**src/rtl/rtc_frame_uart_tx.sv**
```systemverilog
`default_nettype none
// ============================================================================
//  Module      : rtc_frame_uart_tx
//  Description : Captures a packed BCD date/time snapshot on a one-cycle
//                trigger and sends it as an ASCII text line or as a
//                checksummed binary packet on an 8N1 UART line.
//  Revision    : 1.0 - initial release
// ============================================================================
module rtc_frame_uart_tx #(
  parameter int          CLK_FREQ   = 50_000_000,
  parameter int          BAUD       = 115200,
  parameter int          NUM_FIELDS = 6,
  parameter int          ASCII_MODE = 1,
  parameter logic [7:0]  SEP        = 8'h20,
  parameter logic [7:0]  HEADER     = 8'hAA
) (
  input  logic                    clk,
  input  logic                    rst,
  input  logic                    send_en,
  input  logic [8*NUM_FIELDS-1:0] data,
  output logic                    uart_tx,
  output logic                    busy,
  output logic                    frame_done,
  output logic [7:0]              drop_cnt
);

  localparam int BIT_CYC   = CLK_FREQ / BAUD;
  localparam int CNT_W     = (BIT_CYC > 1) ? $clog2(BIT_CYC) : 1;
  // Byte index is sized for the largest text frame (16 fields).
  localparam int IDX_W     = $clog2(3*16+1);
  localparam int FRAME_LEN = (ASCII_MODE != 0) ? 3*NUM_FIELDS+1 : NUM_FIELDS+2;

  localparam logic [CNT_W-1:0] BAUD_LAST = CNT_W'(BIT_CYC - 1);
  localparam logic [IDX_W-1:0] LAST_BYTE = IDX_W'(FRAME_LEN - 1);

  typedef enum logic [1:0] {
    IDLE  = 2'd0,
    START = 2'd1,
    DATA  = 2'd2,
    STOP  = 2'd3
  } state_t;

  state_t                  state, state_n;
  logic [CNT_W-1:0]        baud_cnt, baud_n;
  logic [2:0]              bit_idx, bit_n;
  logic [IDX_W-1:0]        byte_idx, byte_n;
  logic                    tx_n, busy_n, done_n;
  logic [8*NUM_FIELDS-1:0] snap;
  logic [7:0]              frame_bytes [0:(1<<IDX_W)-1];
  logic [7:0]              cur_byte;
  logic                    baud_last;

  // BCD nibble to ASCII digit; non-decimal nibbles are shown as '?'.
  function automatic logic [7:0] nib_to_ascii(input logic [3:0] n);
    return (n <= 4'd9) ? (8'h30 + {4'h0, n}) : 8'h3F;
  endfunction

  // Latch the snapshot on an accepted trigger; contents are don't-care after reset.
  always_ff @(posedge clk) begin
    if (send_en && !busy) snap <= data;
  end

  // Frame byte table derived combinationally from the snapshot (no frame RAM).
  always_comb begin
    logic [7:0] chk;
    chk         = 8'h00;
    frame_bytes = '{default: 8'h00};
    if (ASCII_MODE != 0) begin
      for (int f = 0; f < NUM_FIELDS; f++) begin
        frame_bytes[IDX_W'(3*f)]   = nib_to_ascii(snap[8*(NUM_FIELDS-1-f)+4 +: 4]);
        frame_bytes[IDX_W'(3*f+1)] = nib_to_ascii(snap[8*(NUM_FIELDS-1-f) +: 4]);
        frame_bytes[IDX_W'(3*f+2)] = SEP;
      end
      // The separator slot after the last field becomes CR, then LF closes the line.
      frame_bytes[IDX_W'(3*NUM_FIELDS-1)] = 8'h0D;
      frame_bytes[IDX_W'(3*NUM_FIELDS)]   = 8'h0A;
    end else begin
      frame_bytes[IDX_W'(0)] = HEADER;
      for (int f = 0; f < NUM_FIELDS; f++) begin
        frame_bytes[IDX_W'(f+1)] = snap[8*(NUM_FIELDS-1-f) +: 8];
        chk = chk ^ snap[8*(NUM_FIELDS-1-f) +: 8];
      end
      frame_bytes[IDX_W'(NUM_FIELDS+1)] = chk;
    end
  end

  assign cur_byte  = frame_bytes[byte_idx];
  assign baud_last = (baud_cnt == BAUD_LAST);

  // Next-state and next-output logic; line level is computed one cycle ahead so uart_tx is a flop.
  always_comb begin
    state_n = state;
    baud_n  = baud_cnt;
    bit_n   = bit_idx;
    byte_n  = byte_idx;
    tx_n    = uart_tx;
    busy_n  = busy;
    done_n  = 1'b0;
    case (state)
      IDLE: begin
        if (send_en) begin
          state_n = START;
          baud_n  = '0;
          byte_n  = '0;
          tx_n    = 1'b0;
          busy_n  = 1'b1;
        end
      end
      START: begin
        if (baud_last) begin
          state_n = DATA;
          baud_n  = '0;
          bit_n   = 3'd0;
          tx_n    = cur_byte[0];
        end else begin
          baud_n = baud_cnt + CNT_W'(1);
        end
      end
      DATA: begin
        if (baud_last) begin
          baud_n = '0;
          if (bit_idx == 3'd7) begin
            state_n = STOP;
            tx_n    = 1'b1;
          end else begin
            bit_n = bit_idx + 3'd1;
            tx_n  = cur_byte[bit_idx + 3'd1];
          end
        end else begin
          baud_n = baud_cnt + CNT_W'(1);
        end
      end
      STOP: begin
        if (baud_last) begin
          baud_n = '0;
          if (byte_idx == LAST_BYTE) begin
            state_n = IDLE;
            busy_n  = 1'b0;
            done_n  = 1'b1;
          end else begin
            state_n = START;
            byte_n  = byte_idx + IDX_W'(1);
            tx_n    = 1'b0;
          end
        end else begin
          baud_n = baud_cnt + CNT_W'(1);
        end
      end
      default: state_n = IDLE;
    endcase
  end

  // State, counters and registered outputs; reset forces the line idle at once.
  always_ff @(posedge clk or posedge rst) begin
    if (rst) begin
      state      <= IDLE;
      baud_cnt   <= '0;
      bit_idx    <= 3'd0;
      byte_idx   <= '0;
      uart_tx    <= 1'b1;
      busy       <= 1'b0;
      frame_done <= 1'b0;
    end else begin
      state      <= state_n;
      baud_cnt   <= baud_n;
      bit_idx    <= bit_n;
      byte_idx   <= byte_n;
      uart_tx    <= tx_n;
      busy       <= busy_n;
      frame_done <= done_n;
    end
  end

  // Count triggers that arrive while a frame is in progress, saturating at 255.
  always_ff @(posedge clk or posedge rst) begin
    if (rst) begin
      drop_cnt <= 8'd0;
    end else if (send_en && busy && (drop_cnt != 8'hFF)) begin
      drop_cnt <= drop_cnt + 8'd1;
    end
  end

endmodule
`default_nettype wire
```
**config.mk**
```make
export PLATFORM = asap7
export DESIGN_NAME = rtc_frame_uart_tx
export DESIGN_NICKNAME = d
export VERILOG_FILES = /design/src/rtl/rtc_frame_uart_tx.sv
export SDC_FILE = /design/constraint.sdc
export NUM_CORES = 1
export LEC_CHECK = 0
export BUFFER_PORTS_ARGS = -buffer_cell BUFx2_ASAP7_75t_R
export CORE_MARGIN = 1.2
export CORE_UTILIZATION = 45
export CORNER = TC
export DETAILED_ROUTE_END_ITERATION = 7
export PLACE_DENSITY = 0.68
export SLEW_MARGIN = 0
export SYNTH_ARGS = -nofsm -noshare
export SYNTH_HDL_FRONTEND = slang
export SYNTH_SLANG_ARGS = --single-unit
```
**constraint.sdc**
```tcl
# times in ps, capacitances in fF
create_clock -name clk -period 500 [get_ports clk]
set_input_delay 50 -clock clk [delete_from_list [all_inputs] [get_ports clk]]
set_output_delay 50 -clock clk [all_outputs]
set_load 10 [all_outputs]
```
==> results.md <==
* Worst-margin pin slew at roughly 150 ps
* IO Port Bufs at 61
* Period minus WS final at ~370 ps
* Die Y at about 14 um
* Yosys warns at 1
* Critical Path Fanout Max at 17
* Post-Route WL at approximately 1.2 mm
* Fin Clk Skew at a little under 5 ps
* Maximum vdd ir drop at ~4 mV
* Area of the multi-input gates at approximately 34 um2
* Lkg Pwr at roughly 65 nW
* Max Freq at 2697 MHz
* Root buf cell: BUFx4
* Critical Path AT at between 400 and 500 ps
* Layout fillers at approximately 740
* Post-DP HPWL at approximately 870 um
* Final Cycle Share at roughly three quarters
* CP required at approximately 550 ps
* Via count at 4,637
* Main synth FF type: DFFHQNx1
* Cell Area, Placed at ~70 um2
* Die Area at between 200 and 250 um2
* CTS Buf Count at 9
* Global route overflow at 0
* Max cap viols at 0
* WL/cell at around 1.8 um
* CP startpoint kind: flip-flop
* Cells after Synth at 480
* Worst hold path depth at 2
* Number of global-route vias before repair at 4,282
* Final nets at roughly 640
* Yosys reg bits at 79
* Clock tree buffer depth at 2
* Reg2reg path depth at 7
* Reg2reg start: byte_idx[2]$_DFFE_PP0P_
* Core area at around 140 um2
* R2r endpoint: uart_tx$_DFFE_PP1P_
* Post-synthesis sequential area ratio at roughly 40%
* Fin area at 74.50 um2
* Worst Hold Path EP: snap[47]$_DFFE_PP_
* Antenna diodes at 0
* Pin count of the biggest net entering global routing at 73
* ANT nets after route at 0
* Distinct cells, synth at 46
* PostCTS Resize Cnt at 0
* Mapped Area at 64.60 um2
* Power per cell area at ~6000 nW/um2
* Leading cell type in the layout, fill and taps excluded: BUFx2
* Vias per Instance at roughly 6.8
* Max-slew headroom at a little over half
* Final Hold Fails at 0
* Final weighted congestion of routability-driven global placement at 0.5818
* CTS H-tree depth at 3
* Die width at approximately 14 um
* Final core occ at 53.77%
* Worst-Skew Late Latency at about 65 ps
* Setup_tns at 0 ps
* Final Non-Filler Cells at between 600 and 700
* Hold_buf cts at 2
* Post-CTS Setup Bufs at 0
* Remaining DRCs at 0
* Endpoints failing setup at 0
* # clock sinks at 79
* GRT Total Usage at between 7 and 8%
* Syn-to-layout area delta at 15.32%
* Status: complete, no violations
* Hold Crit Class: in -> reg
* Initial DRC Count at 111
* RSZ-0062 raised after global routing: false
* Syn avg cell area at 0.1346 um2
* Setup CP Type: reg -> reg
* FFs w/ async S/R, synth at a little under 40%
* Starting Density at a little under half
* Total iterations of the first detailed-routing run at 4
* Pins Over Slew Limit at 0
* Most frequent cells in the layout: 96 x BUFx2, 78 x AO21x1, 57 x NOR2x1
* Share of cells above drive strength 1 at a little over a third
* Crit end category: flip-flop
* Site Rows at 43
* Storage cell area at about 26 um2
* Slack of the worst reg-to-reg path at between 100 and 150 ps
* First-pass GRT wire length at about 2.0 mm
* CTS tree: done
* I/O Pins at 62
* HP Start: data[47]
* Reg clk slew, reported paths at 26 ps
* Inst Count DP at around 630
## routing by layer
layer  global-route usage (%)  vias up  routed length [um]
M7                          0        -                   0
M6                          0        0                   0
M5                      3.109        0                  53
M4                      2.415       56                  89
M3                      13.27      211                 575
M2                      15.96     2511                 484
M1                          -     1859                   -
## cell usage after synthesis (16+ instances only)
library cell	number	area share, %
DFFHQNx1	48	22
NAND2x1	18	2.4
DFFASRHQNx1	31	18
NOR2x1	57	7.7
OR3x1	17	2.3
OA211x2	21	3.8
OA21x2	20	3.2
AO21x1	78	11
AND3x1	16	2.2
OAI21x1	20	3.6
AND2x2	19	2.6
INVx1	35	2.4
BUFx2	18	2.0
## cells by family (layout without fill, tap and decap cells)
| family | after synthesis | in the layout | synth area share (%) |
|---|---|---|---|
| buffers and inverters | 66 | 152 | 6.996 |
| flip-flops | 79 | 79 | 39.86 |
| AND/OR/NAND/NOR | 156 | 156 | 22.34 |
| AO/OA/AOI/OAI | 168 | 168 | 28.21 |
| other | 1 | 31 | 0.06770 |
| XOR/XNOR | 10 | 10 | 2.528 |
## worst max-delay path, cell delays in order (launching register included)
cell         delay, ps
DFFASRHQNx1        120
OA211x2             74
AO21x1              24
OA33x2              37
AOI21x1             14
OA31x2              31
OA31x2              26
OA31x2              26
## final cells by class
type	count	share of cell area, %
Clock buffer	12	1.703
Clock inverter	4	0.4697
Inverter	38	2.309
Multi-Input combinational cell	334	46.03
Sequential cell	79	34.56
Tap cell	86	3.366
Tie cell	31	1.820
Timing Repair Buffer	98	9.746
## per-stage QoR
step                      hold WS, ps   power, W  setup slack (ps)
after floorplan                 58.20  0.0003101             187.1
after global placement          61.19  0.0003319             140.9
after detailed placement        62.05  0.0003332             137.4
after CTS                      0.2030  0.0004444             131.0
after global routing         0.007744  0.0004594             124.1
final                           4.240  0.0004450             129.2
## how the worst max path moves through the flow
stage	cells past startpoint	startpoint	slack, ps	end
2_1_floorplan	7	baud_cnt[2]$_DFFE_PP0P_	187	baud_cnt[8]$_DFFE_PP0P_
3_3_place_gp	8	byte_idx[1]$_DFFE_PP0P_	141	uart_tx$_DFFE_PP1P_
3_5_place_dp	8	byte_idx[1]$_DFFE_PP0P_	137	uart_tx$_DFFE_PP1P_
4_1_cts	7	byte_idx[2]$_DFFE_PP0P_	131	uart_tx$_DFFE_PP1P_
5_1_grt	7	byte_idx[2]$_DFFE_PP0P_	124	uart_tx$_DFFE_PP1P_
6_report	7	byte_idx[2]$_DFFE_PP0P_	129	uart_tx$_DFFE_PP1P_
## state kept, by name, summed over array words and instances, names as in the netlist
register    flops
baud_cnt        9
bit_idx         3
busy            1
byte_idx        6
drop_cnt        8
frame_done      1
snap           48
state           2
uart_tx         1
## report_power, final
group | switching, W | internal [W] | total (W)
logic | 0.0000634 | 0.0000489 | 0.000112
clock network | 0.0000663 | 0.0000485 | 0.000115
registers | 0.0000227 | 0.000195 | 0.000218
total | 0.000152 | 0.000293 | 0.000445
No activity file was read; power rests on OpenSTA's default activity.
